[config.mk]
export PLATFORM = ihp-sg13g2
export DESIGN_NAME = score_display
export DESIGN_NICKNAME = d
export VERILOG_FILES = /design/src/rtl/score_display.sv
export SDC_FILE = /design/constraint.sdc
export NUM_CORES = 1
export LEC_CHECK = 0
export BUFFER_PORTS_ARGS = -buffer_cell sg13g2_buf_2
export CAP_MARGIN = 20
export CELL_PAD_IN_SITES_DETAIL_PLACEMENT = 1
export CELL_PAD_IN_SITES_GLOBAL_PLACEMENT = 1
export CORE_ASPECT_RATIO = 2
export CORE_MARGIN = 25
export CORE_UTILIZATION = 53
export CTS_BUF_LIST = sg13g2_buf_8
export DETAILED_ROUTE_END_ITERATION = 8
export GPL_TIMING_DRIVEN = 0
export PLACE_DENSITY_LB_ADDON = 0.1
export SETUP_SLACK_MARGIN = 0.3
export SYNTH_ARGS = -nofsm -noshare
export SYNTH_HDL_FRONTEND = slang
export SYNTH_SLANG_ARGS = --single-unit
[constraint.sdc]
create_clock -name clock -period 3.78 [get_ports clock]
set_input_delay 0.189 -clock clock [delete_from_list [all_inputs] [get_ports clock]]
set_output_delay 0.189 -clock clock [all_outputs]
set_load 0.02 [all_outputs]
[src/rtl/score_display.sv]
// score_display: scans a 4-digit 7-segment display showing the live score
//   (re-sampled once per frame) and the best score seen since reset.
// Latency: seg/an are registered and change on the scan-advance edge; best
//   loads on the frame-start edge and is visible right after it.
// Backpressure: none; the scan is free-running and the inputs are sampled.
//
// Ports:
//   clock       single system clock, rising edge
//   reset       synchronous, active-high
//   score       BCD units of the live score
//   score10     BCD tens of the live score
//   seg[6:0]    segment drive, seg[0]=a .. seg[6]=g (polarity per ACTIVE_LOW)
//   an[3:0]     one-hot digit enable: 0=score, 1=score10, 2=best, 3=best10
//   best        BCD units of the best score held
//   best10      BCD tens of the best score held
//   frame_tick  one-cycle pulse in the first cycle of each frame
//
// Build option: define SCORE_DISPLAY_BLINK_EN to blink digits 0-1 on
//   alternate frames for 16 frames after the snapshot changes.

module score_display #(
  parameter int REFRESH_DIV = 50000,
  parameter bit ACTIVE_LOW  = 1'b1
) (
  input  logic       clock,
  input  logic       reset,
  input  logic [3:0] score,
  input  logic [3:0] score10,
  output logic [6:0] seg,
  output logic [3:0] an,
  output logic [3:0] best,
  output logic [3:0] best10,
  output logic       frame_tick
);

  localparam int               DIV_W    = (REFRESH_DIV > 1) ? $clog2(REFRESH_DIV) : 1;
  localparam logic [DIV_W-1:0] DIV_LAST = DIV_W'(REFRESH_DIV - 1);

  // Active-high g..a patterns; any non-decimal nibble shows a dash.
  function automatic logic [6:0] seg_pattern(input logic [3:0] d);
    logic [6:0] p;
    case (d)
      4'd0:    p = 7'h3F;
      4'd1:    p = 7'h06;
      4'd2:    p = 7'h5B;
      4'd3:    p = 7'h4F;
      4'd4:    p = 7'h66;
      4'd5:    p = 7'h6D;
      4'd6:    p = 7'h7D;
      4'd7:    p = 7'h07;
      4'd8:    p = 7'h7F;
      4'd9:    p = 7'h6F;
      default: p = 7'h40;
    endcase
    return p;
  endfunction

  function automatic logic [6:0] seg_drive(input logic [6:0] p);
    return ACTIVE_LOW ? ~p : p;
  endfunction

  function automatic logic [3:0] an_drive(input logic [3:0] h);
    return ACTIVE_LOW ? ~h : h;
  endfunction

  logic [DIV_W-1:0] div_cnt;
  logic [1:0]       scan_idx;
  logic [1:0]       scan_idx_nxt;
  logic [3:0]       snap_u;
  logic [3:0]       snap_t;
  logic [3:0]       snap_u_nxt;
  logic [3:0]       snap_t_nxt;
  logic             div_last;
  logic             frame_wrap;
  logic             in_valid;
  logic             best_load;
  logic             blank_live;
  logic [6:0]       seg_nxt_pat;
  logic [3:0]       an_nxt_hot;

  always_comb begin
    div_last     = (div_cnt == DIV_LAST);
    frame_wrap   = div_last && (scan_idx == 2'd3);
    scan_idx_nxt = scan_idx + 2'd1;
    // The digit-0 pattern chosen on the wrap edge must already reflect the
    // value being snapshotted on that same edge.
    snap_u_nxt   = frame_wrap ? score   : snap_u;
    snap_t_nxt   = frame_wrap ? score10 : snap_t;
    in_valid     = (score <= 4'd9) && (score10 <= 4'd9);
    // With both sides valid BCD, the packed compare equals the decimal one.
    best_load    = frame_wrap && in_valid && ({score10, score} > {best10, best});
  end

`ifdef SCORE_DISPLAY_BLINK_EN
  // Frames left in the blink window. Loaded with 16 on the frame where the
  // snapshot changes and counted down once per frame; odd counts blank the
  // live digits, so the change frame itself shows the new value.
  logic [4:0] blink_left;
  logic [4:0] blink_left_nxt;
  logic       snap_changed;

  always_comb begin
    snap_changed   = frame_wrap && ({score10, score} != {snap_t, snap_u});
    blink_left_nxt = blink_left;
    if (snap_changed) begin
      blink_left_nxt = 5'd16;
    end else if (frame_wrap && (blink_left != 5'd0)) begin
      blink_left_nxt = blink_left - 5'd1;
    end
    blank_live = blink_left_nxt[0];
  end

  always_ff @(posedge clock) begin
    if (reset) begin
      blink_left <= 5'd0;
    end else begin
      blink_left <= blink_left_nxt;
    end
  end
`else
  always_comb begin
    blank_live = 1'b0;
  end
`endif

  // Pattern for the digit about to be selected. Best only changes on the
  // wrap edge, when digit 0 is selected, so digits 2-3 can use the register.
  always_comb begin
    an_nxt_hot  = 4'b0001 << scan_idx_nxt;
    seg_nxt_pat = 7'h00;
    case (scan_idx_nxt)
      2'd0: seg_nxt_pat = blank_live ? 7'h00 : seg_pattern(snap_u_nxt);
      2'd1: seg_nxt_pat = (blank_live || (snap_t_nxt == 4'd0)) ? 7'h00
                                                                : seg_pattern(snap_t_nxt);
      2'd2: seg_nxt_pat = seg_pattern(best);
      default: seg_nxt_pat = (best10 == 4'd0) ? 7'h00 : seg_pattern(best10);
    endcase
  end

  always_ff @(posedge clock) begin
    if (reset) begin
      div_cnt    <= '0;
      scan_idx   <= 2'd0;
      snap_u     <= 4'd0;
      snap_t     <= 4'd0;
      best       <= 4'd0;
      best10     <= 4'd0;
      frame_tick <= 1'b0;
      an         <= an_drive(4'b0001);
      seg        <= seg_drive(7'h3F);
    end else begin
      div_cnt    <= div_last ? '0 : div_cnt + 1'b1;
      frame_tick <= frame_wrap;
      if (div_last) begin
        scan_idx <= scan_idx_nxt;
        an       <= an_drive(an_nxt_hot);
        seg      <= seg_drive(seg_nxt_pat);
      end
      if (frame_wrap) begin
        snap_u <= score;
        snap_t <= score10;
      end
      if (best_load) begin
        best   <= score;
        best10 <= score10;
      end
    end
  end

endmodule

# After elaboration in Yosys (flattened, before gate mapping)
# Memory sizes are Yosys's and may differ from the RTL's. A register that Yosys moved wholly into a read port is not among the register bits.
# Index checks and enable logic that the tools add are counted.
[totals]
latchBits = 0
output_inout_bits = 20
in_bits = 10
n_memories = 4
wordCells = 42
rom_bits = 448
ram_bits = 0
reg_bits = 46
[op_classes]
addsub = 2
n_eq_ne = 4
div_mod_pow = 0
order_cmp = 3
shift = 1
n_mux = 9
reduce_logical = 8
n_mul = 0
bitwise_logic = 2
[mem_list]
columns = ["memory", "words", "width", "read_ports", "rd_ports_with_merged_regs", "wr", "line_no", "rtl"]
rows = [
  ["(no name shown)", 16, 7, 1, 0, 0, "42", "case (d)"],
  ["(no name shown)", 16, 7, 1, 0, 0, "42", ""],
  ["(no name shown)", 16, 7, 1, 1, 0, "42", ""],
  ["(no name shown)", 16, 7, 1, 1, 0, "42", ""],
]
[op_table]
columns = ["cell", "n"]
rows = [
  ["$mux W4", 6],
  ["$pmux W7 S3", 1],
  ["$add A16 B1 Y16 const B", 1],
  ["$eq A16 B16 Y1 const B", 1],
  ["$mux W7", 2],
  ["$gt A8 B8 Y1", 1],
  ["$le A4 B4 Y1 const B", 2],
  ["$logic_not A4 Y1", 2],
  ["$not A7 Y7", 1],
  ["$eq A2 B2 Y1 const B", 2],
  ["$logic_and A1 B1 Y1", 4],
  ["$not A4 Y4", 1],
  ["$shl A1 B2 Y4 const A", 1],
  ["$add A2 B1 Y2 const B", 1],
  ["$eq A2 B1 Y1 const B", 1],
  ["$logic_not A2 Y1", 1],
  ["$reduce_or A2 Y1", 1],
]

# Logic depth before layout (Yosys ltp)
# Gate-level depths: netlist of run 1.
[logic_depth]
depth_word = 7
ltp_mapped = 12
mapped_depth_nobuf = 9

# Least setup slack after synthesis of run 1
# Ideal clock, no wire load.
[synth_path]
path_kind = "reg2reg"
from = "register div_cnt[12]"
to = "register with a tool-made name"
path_buffers = 3
path_stages_with_launch = 12
arrival_time_ns = 1.601
setup_slack_ns = 2.060
setup_ns = 0.119
synth_period_minus_slack_ns = 1.720
required_time_ns = 3.661
path_cell_list = "dfrbpq_1 -> or2_1 -> nor4_2 -> and3_1 -> buf_8 -> nand4_1 -> a21oi_2 -> buf_8 -> mux2_2 -> buf_8 -> or2_2 -> a21o_1"
[synth_lines]
columns = ["item", "line_no", "rtl"]
rows = [
  ["start: declaration", "66", "logic [DIV_W-1:0] div_cnt;"],
  ["start signal: assignment", "152", "div_cnt <= div_last ? '0 : div_cnt + 1'b1;"],
]

==> results.toml, run 1 <==
[grt]
grt_usage_pct = 8.27
grt_pass1_wl_um = 25200
overflow = 0
grt_max_degree = 17
grt_pass1_vias = 3490
antenna_found_initial = 0

[detailed_routing]
num_vias = 3663
via_per_inst = 6.24
wirelength_um = 16600
top_layer_used = "Metal4"
wl_metal3_um = 5030
antenna_left = 0
wl_per_cell_um = 28.3
wl_metal4_um = 1370
drt-metal2-wl_um = 10200
drc = 0
dr.pass1.iters = 4
drt_iter0_drc = 260

[worst_setup_path]
critPathMaxFanout = 8
start_kind = "flop"
worstSetupEndpointType = "flop"
worst_path_max_delay_cell = "mux2_1"
cp.required_ns = 3.89
crit_arrival_ns = 2.98
path_delay_family = "buffers and inverters"
worstPathCellList = "nand4_1 > nor4_2 > and3_1 > buf_8 > buf_1 > nand4_1 > a21oi_2 > buf_8 > buf_1 > buf_8 > buf_1 > mux2_1 > o21ai_1 > nand2_1"
critPathBufInv = 6
cpPeakStageDelay_ns = 0.27
path_class = "flop to flop"

[clock_tree]
numCtsBuffers = 17
root_buffer = "buf_8"
cts_max_level = 4
path_clk_slew_ns = 0.03
clock_sinks = 60
cts_tree = "built"
post-cts-setup-buffers = 0
cts_hold_buf = 0
cts_max_path_buffers = 2
cts-resized-gates = 0
clk_latency_ns = 0.22

[pwr]
p_per_area_mw_per_mm2 = 169
p_leak_uw = 0.290
totalPowerFinal_uw = 1410
ir_worst_vdd_mv = 1.45

[logic_synthesis]
ys_types = 34
yosysTopAreaCell = "dfrbpq_1"
synth_cells = 464
synth-compound-area-share_pct = 11.3
synthFlopType = "dfrbpq_1"
synthXorXnorAreaFrac_pct = 6.10
ys_warn_count = 1
synth_comb_area_leader = "simple AND/OR/NAND/NOR gates"
synthMuxAreaShare_pct = 9.25
yosysTopAreaCellShare_pct = 41.1
synthTopCellsByArea = "dfrbpq_1 41%, mux2_1 8.1%, nor2_1 5.6%"
syn_area_mm2 = 0.00714
ys_seq_area_share_pct = 41.1
synthSimpleGateAreaFrac_pct = 23.8
ys_seq_elements = 60
synth.avg_cell_area_um2 = 15.4

[status]
outcome = "finished, violations left"
failed_checks = "max-fanout violations"

[sta]
setup_viol = 0
drv_fanout = 1
timing.final.crit_period_ns = 2.87
finalSetupTns_ns = 0
final_max_slew_viol_count = 0
fin_skew_ns = 0.00413
slew_headroom_pct = 83.5
hold_viol_final = 0
whs_ns = 0.303
max_freq_ghz = 0.348
timing.final.crit_share_pct = 75.9
worst_pin_slew_ns = 0.413
rsz0062_at_grt = "no"

[die]
die_w_um = 132
io_pins = 30
initial_core_util_pct = 53.9
dieArea_mm2 = 0.0283
taps = 0
fp.dieH_um = 214
rows = 43
core_mm2 = 0.0133

[flow_run]
cap_violations = 0

[cells_and_area]
diodes = 0
drive_above_1_share_pct = 13.3
multi_input_area_mm2 = 0.00360
layout.nets = 595
syn_to_final_growth_pct = 16.8
layout_common_cells = "60 x dfrbpq_1, 60 x tiehi, 55 x nor2_1, 45 x nand2_1, 35 x buf_1"
regArea_mm2 = 0.00294
nFillCells = 908

[place]
portBuffers = 22
gp_congestion = 0.485
dp_hpwl_um = 13400

[min_path]
hp-class = "flop to flop"
[synth_stat cells, drive strengths merged (8+ instances only)]
master,count
mux2,36
a21o,8
and2,13
xnor2,20
nor3,19
or2,9
nand2,45
buf,40
a22oi,8
nand2b,12
nor2,55
xor2,10
nand4,9
nand3,16
inv,20
o21ai,32
a21oi,26
dfrbpq,60
[where the power goes]
part	internal (µW)	total, µW	switching [µW]
clock	329	511	182
combinational	18.4	55.4	37.0
sequential	838	840	1.87
total	1190	1410	221
[per-layer routing]
metal,vias to the layer above,global-route usage [%]
Metal5,-,0
Metal4,0,0.857
Metal3,168,8.70
Metal2,1693,25.8
Metal1,1802,-
[cell families (layout without fill, tap and decap cells)]
group	after synthesis	count (layout)
other	1	60
buffers and inverters	60	124
AO/OA/AOI/OAI	80	80
XOR/XNOR	30	30
flip-flops	60	60
AND/OR/NAND/NOR	197	197
multiplexers	36	36
[stage by stage]
step                setup WS, ns  std cells  instance area [µm²]  utilization [%]
floorplan                   2.06        523                 7570                -
global placement            1.73        545                 7770             58.6
detailed placement         0.955        566                 7920             59.7
CTS                        0.916        587                 8350             62.9
global route               0.733        587                 8350             62.9
finish                     0.910        587                 8350             62.9
[final timing paths]
| check | startpoint | endpoint | slack [ns] | depth (start not counted) |
|---|---|---|---|---|
| setup / recovery | div_cnt[1] | flop | 0.91 | 14 |
| hold / removal | seg[0] | seg[0] | 0.30 | 2 |
| setup reg to reg | div_cnt[1] | flop | 0.91 | 14 |
| hold reg to reg | seg[0] | seg[0] | 0.30 | 2 |
[cell type report]
class                           count  share of cell area [%]
Multi-Input combinational cell    343                    43.1
Sequential cell                    60                    35.2
Buffer                             40                    5.72
Tie cell                           60                    5.22
Clock buffer                       17                    4.80
Timing Repair Buffer               43                    4.22
Inverter                           20                    1.43
Clock inverter                      4                   0.261
[worst reg2reg max path: stages (launching register included)]
cell and delay [ns]:
dfrbpq_1 0.24, nand4_1 0.21, nor4_2 0.25, and3_1 0.21, buf_8 0.09, buf_1 0.19
nand4_1 0.20, a21oi_2 0.18, buf_8 0.12, buf_1 0.25, buf_8 0.15, buf_1 0.22
mux2_1 0.27, o21ai_1 0.11, nand2_1 0.06
Power figures use the tool's default switching activity.
==> inputs of run 2 (changes only) <==
--- a/config.mk
+++ b/config.mk
@@ -11,7 +11,7 @@
 export CELL_PAD_IN_SITES_GLOBAL_PLACEMENT = 1
 export CORE_ASPECT_RATIO = 2
 export CORE_MARGIN = 25
-export CORE_UTILIZATION = 53
+export CORE_UTILIZATION = 45
 export CTS_BUF_LIST = sg13g2_buf_8
 export DETAILED_ROUTE_END_ITERATION = 8
 export GPL_TIMING_DRIVEN = 0
==> constraint.sdc (replaced) <==
create_clock -name clock -period 2.4 [get_ports clock]
set_input_delay 0.12 -clock clock [delete_from_list [all_inputs] [get_ports clock]]
set_output_delay 0.12 -clock clock [all_outputs]
set_load 0.02 [all_outputs]
==> results.toml, run 2 (synthesized netlist as in run 1, its figures left out) <==
[sta]
timing.final.crit_share_pct = 82.4
max_freq_ghz = 0.506
rsz0062_at_grt = "yes"
drv_fanout = 1
fin_skew_ns = 0.00582
final_max_slew_viol_count = 0
setup_viol = 0
hold_viol_final = 0
fin_ws_ns = 0.423
whs_ns = 0.287
slew_headroom_pct = 81.5
worst_pin_slew_ns = 0.464
timing.final.crit_period_ns = 1.98

[clock_tree]
path_clk_slew_ns = 0.03
cts_max_path_buffers = 2
cts_tree = "built"
root_buffer = "buf_8"
clock_sinks = 60
numCtsBuffers = 17
cts_max_level = 4
clk_latency_ns = 0.23

[pwr]
p_leak_uw = 0.403
ir_worst_vdd_mv = 1.65
totalPowerFinal_uw = 2220
p_per_area_mw_per_mm2 = 255

[worst_setup_path]
crit_top_cell = "buf_8"
crit_arrival_ns = 2.08
reg2reg_depth = 14
critPathMaxFanout = 4
cp.required_ns = 2.50
worstPathCellList = "buf_8 > nand4_1 > nor4_2 > and3_1 > buf_8 > buf_16 > nand4_1 > a21oi_2 > buf_8 > buf_8 > mux2_2 > buf_8 > or2_2 > a21o_1"
start_kind = "flop"
worst_path_max_delay_cell = "dfrbpq_2"
worstSetupEndpointType = "flop"
cpPeakStageDelay_ns = 0.19
path_class = "flop to flop"

[detailed_routing]
wl_per_cell_um = 27.8
drt-metal2-wl_um = 10000
drt_iter0_drc = 192
dr.pass1.iters = 5
drc = 0
antenna_left = 0
wl_metal3_um = 5310
num_vias = 3625
wl_metal4_um = 1520
wirelength_um = 16900
via_per_inst = 5.97

[flow_run]
cap_violations = 0

[grt]
antenna_found_initial = 0
grt_pass1_vias = 3677
top_usage_layer = "Metal2"
grtUsagemetal4_pct = 1.40
use_metal2_pct = 21.8
grt_pass1_wl_um = 25800
use_metal3_pct = 8.48
overflow = 0
grt_max_degree = 17
grt_usage_pct = 7.46

[cells_and_area]
final_util_pct = 56.7
diodes = 0
mostFrequentLayoutCell = "tiehi"
drive_above_1_share_pct = 16.1
syn_to_final_growth_pct = 21.9
layout_common_cells = "60 x tiehi, 57 x dfrbpq_1, 54 x nor2_1, 44 x buf_1, 44 x nand2_1"
layout.nets = 615

[die]
taps = 0
io_pins = 30
core_mm2 = 0.0154
fp.dieH_um = 228
die_w_um = 139
initial_core_util_pct = 46.5
rows = 46
dieArea_mm2 = 0.0317

[place]
gp_congestion = 0.496
dp_hpwl_um = 13400
place_ws_ns = -0.449
portBuffers = 22

[min_path]
hold_depth = 4
hp-class = "input port to flop"

[status]
outcome = "finished, violations left"
failed_checks = "max-fanout violations"
-- run 2: path summary, 6_finish.rpt --
path                            startpoint   endpoint  slack, ns
worst min-delay path            score10[3]  best10[3]       0.29
worst max-delay path            div_cnt[0]       flop       0.42
worst min register to register      seg[0]     seg[0]       0.30
worst max register to register  div_cnt[0]       flop       0.42
-- run 2: critical path, delay by kind of cell, from the launching register on --
family / cells / cell delay [ns]
flops: 1 / 0.19
buf+inv: 6 / 0.48
simple gates: 5 / 0.76
mux: 1 / 0.17
compound gates: 2 / 0.24
-- run 2: what timing repair did --
action	in CTS	in global routing
endpoints found under the setup margin	22	24
setup buffers	9	11
pin swaps	9	16
hold buffers	0	0
endpoints found under the hold margin	0	0
resized for setup	20	10
-- run 2: metal layers --
metal   share of wire, %  vias to the layer above
Metal5                 0                        -
Metal2                59                     1638
Metal3                32                      149
Metal4               9.0                        0
Metal1                 -                     1838
-- run 2: area by class of cell --
type | count | area (µm²)
Tie cell | 60 | 435
Clock buffer | 17 | 401
Fill cell | 1088 | 6650
Sequential cell | 60 | 2940
Inverter | 20 | 120
Timing Repair Buffer | 63 | 659
Buffer | 40 | 501
Multi-Input combinational cell | 343 | 3630
Clock inverter | 4 | 21.8
-- run 2: power by group --
| part | internal, µW | switching (µW) |
|---|---|---|
| registers | 1320 | 2.97 |
| logic | 29.3 | 58.5 |
| clock network | 518 | 291 |
-- run 2: per-stage QoR --
stage               instance area, µm²  instances  setup TNS (ns)
CTS                               8560        596               0
floorplan                         7570        523               0
finish                            8710        607               0
global route                      8710        607               0
global placement                  7770        545               0
detailed placement                7920        566           -4.94
==> inputs of run 3 (changes only) <==
--- a/config.mk
+++ b/config.mk
@@ -11,7 +11,7 @@
 export CELL_PAD_IN_SITES_GLOBAL_PLACEMENT = 1
 export CORE_ASPECT_RATIO = 2
 export CORE_MARGIN = 25
-export CORE_UTILIZATION = 45
+export CORE_UTILIZATION = 50
 export CTS_BUF_LIST = sg13g2_buf_8
 export DETAILED_ROUTE_END_ITERATION = 8
 export GPL_TIMING_DRIVEN = 0
==> constraint.sdc (replaced) <==
create_clock -name clock -period 2.05 [get_ports clock]
set_input_delay 0.1025 -clock clock [delete_from_list [all_inputs] [get_ports clock]]
set_output_delay 0.1025 -clock clock [all_outputs]
set_load 0.02 [all_outputs]
==> results.toml, run 3 (synthesized netlist as in run 1, its figures left out) <==
[sta]
hold_viol_final = 0
timing.final.crit_period_ns = 2.00
setup_viol = 0
fin_skew_ns = 0.00582
drv_fanout = 1
slew_headroom_pct = 82.0
worst_pin_slew_ns = 0.452
timing.final.crit_share_pct = 97.4
final_max_slew_viol_count = 0
rsz0062_at_grt = "yes"
max_freq_ghz = 0.501

[detailed_routing]
antenna_left = 0
drt_iter0_drc = 213
drc = 0
dr.pass1.iters = 5
wl_per_cell_um = 28.5
num_vias = 3861
wirelength_um = 17900
via_per_inst = 6.15

[cells_and_area]
design_area_mm2 = 0.00916
regArea_mm2 = 0.00294
diodes = 0
layout_common_cells = "60 x tiehi, 58 x dfrbpq_1, 51 x nor2_1, 50 x buf_1, 44 x buf_2"
nFillCells = 945
syn_to_final_growth_pct = 28.2
stdcell_count = 628
mostFrequentLayoutCell = "tiehi"
layout.nets = 636
drive_above_1_share_pct = 20.1
multi_input_area_mm2 = 0.00368

[pwr]
combinationalPowerShare_pct = 4.0
p_leak_uw = 0.295
clkPwrFrac_pct = 36.3
swShare_pct = 15.8
internal_power_uw = 2190
power.switching_uw = 412
ir_worst_vdd_mv = 4.04
power_frac_seq_pct = 59.6
p_per_area_mw_per_mm2 = 284

[grt]
grt_pass1_vias = 3733
grt_max_degree = 17
grt_pass1_wl_um = 27000
grt_usage_pct = 8.52
overflow = 0
antenna_found_initial = 0

[die]
fp.dieH_um = 219
initial_core_util_pct = 51.1
die_w_um = 135
dieArea_mm2 = 0.0295
io_pins = 30
core_mm2 = 0.0140
taps = 0
rows = 44

[clock_tree]
cts_hold_buf = 0
clk_latency_ns = 0.23
root_buffer = "buf_8"
numCtsBuffers = 17
cts_max_level = 4
cts_tree = "built"
cts_max_path_buffers = 2
clock_sinks = 60
path_clk_slew_ns = 0.03

[worst_setup_path]
cp.required_ns = 2.16
start_kind = "flop"
reg2reg_setup_slack_ns = 0.05
critPathMaxFanout = 5
worst_path_max_delay_cell = "dfrbpq_2"
critPathBufInv = 6
crit_top_cell = "buf_8"
worstSetupEndpointType = "flop"
rr_startpoint = "div_cnt[0]"
reg2reg_depth = 14
path_delay_family = "simple AND/OR/NAND/NOR gates"
worstPathCellList = "buf_8 > nand4_1 > nor4_2 > and3_1 > buf_8 > buf_16 > nand4_1 > a21oi_2 > buf_2 > buf_8 > mux2_1 > buf_8 > or2_2 > a21o_1"
crit_arrival_ns = 2.11
path_class = "flop to flop"
cpPeakStageDelay_ns = 0.19

[min_path]
hold_start = "reset"
hp-class = "input port to flop"
hold_depth = 5

[place]
gp_congestion = 0.489
dp.cells = 566
dp_hpwl_um = 13300
portBuffers = 22
place_area_mm2 = 0.00792

[status]
outcome = "finished, violations left"
failed_checks = "max-fanout violations"

[flow_run]
cap_violations = 0
==> run 3: cell types whose count changed in the layout (fill, tap and decap cells not counted), sizes merged <==
| cell | previous run | this run |
|---|---|---|
| buf | 120 | 141 |
==> run 3: layout make-up <==
| cell class | count | area share [%] |
|---|---|---|
| Timing Repair Buffer | 84 | 10.6 |
| Tie cell | 60 | 4.76 |
| Buffer | 40 | 6.40 |
| Multi-Input combinational cell | 343 | 40.2 |
| Clock buffer | 17 | 4.38 |
| Sequential cell | 60 | 32.1 |
| Inverter | 20 | 1.31 |
| Clock inverter | 4 | 0.238 |
==> run 3: repair_timing <==
action	4_1_cts	5_1_grt
pin swaps	32	7
setup buffers	33	8
setup endpoints to repair	34	37
gates cloned	0	0
resized for setup	54	13
==> run 3: tightest hold or removal path, cell delays in order <==
cell     delay (ns)
buf_2          0.06
inv_1          0.05
buf_8          0.09
a21oi_2        0.06
o21ai_1        0.05
==> run 3: worst max path at each step <==
stage,to,cells after the start,from
after global placement,flop,12,div_cnt[0]
after floorplan,flop,11,div_cnt[12]
after detailed placement,flop,14,div_cnt[1]
after global routing,flop,15,div_cnt[0]
final,flop,14,div_cnt[0]
after CTS,flop,14,div_cnt[0]
==> run 3: through the flow <==
stage | setup TNS (ns) | setup slack [ns] | hold WS, ns | power [µW] | util (%)
3_5_place_dp | -10.79 | -0.733 | 0.302 | 1660 | 56.7
3_3_place_gp | 0 | 0.00403 | 0.283 | 1650 | 55.6
2_1_floorplan | 0 | 0.330 | 0.294 | 1630 | -
6_report | 0 | 0.0525 | 0.218 | 2600 | 65.5
5_1_grt | -0.191 | -0.0629 | 0.193 | 2670 | 65.5
4_1_cts | 0 | 0.0199 | 0.209 | 2610 | 64.5
==> run 3: layer usage <==
layer | global-route usage (%) | wire, µm
Metal4 | 1.62 | 1810
Metal5 | 0 | 30
Metal2 | 25.4 | 10700
Metal3 | 9.01 | 5360
==> run 3: power by group through the flow <==
stage          Sequential, µW  Clock (µW)  Combinational [µW]
6_report                 1550         945                 105
5_1_grt                  1550        1010                 115
4_1_cts                  1550         958                 101
3_5_place_dp             1560           0                98.5
3_3_place_gp             1560           0                88.3
2_1_floorplan            1560           0                69.1
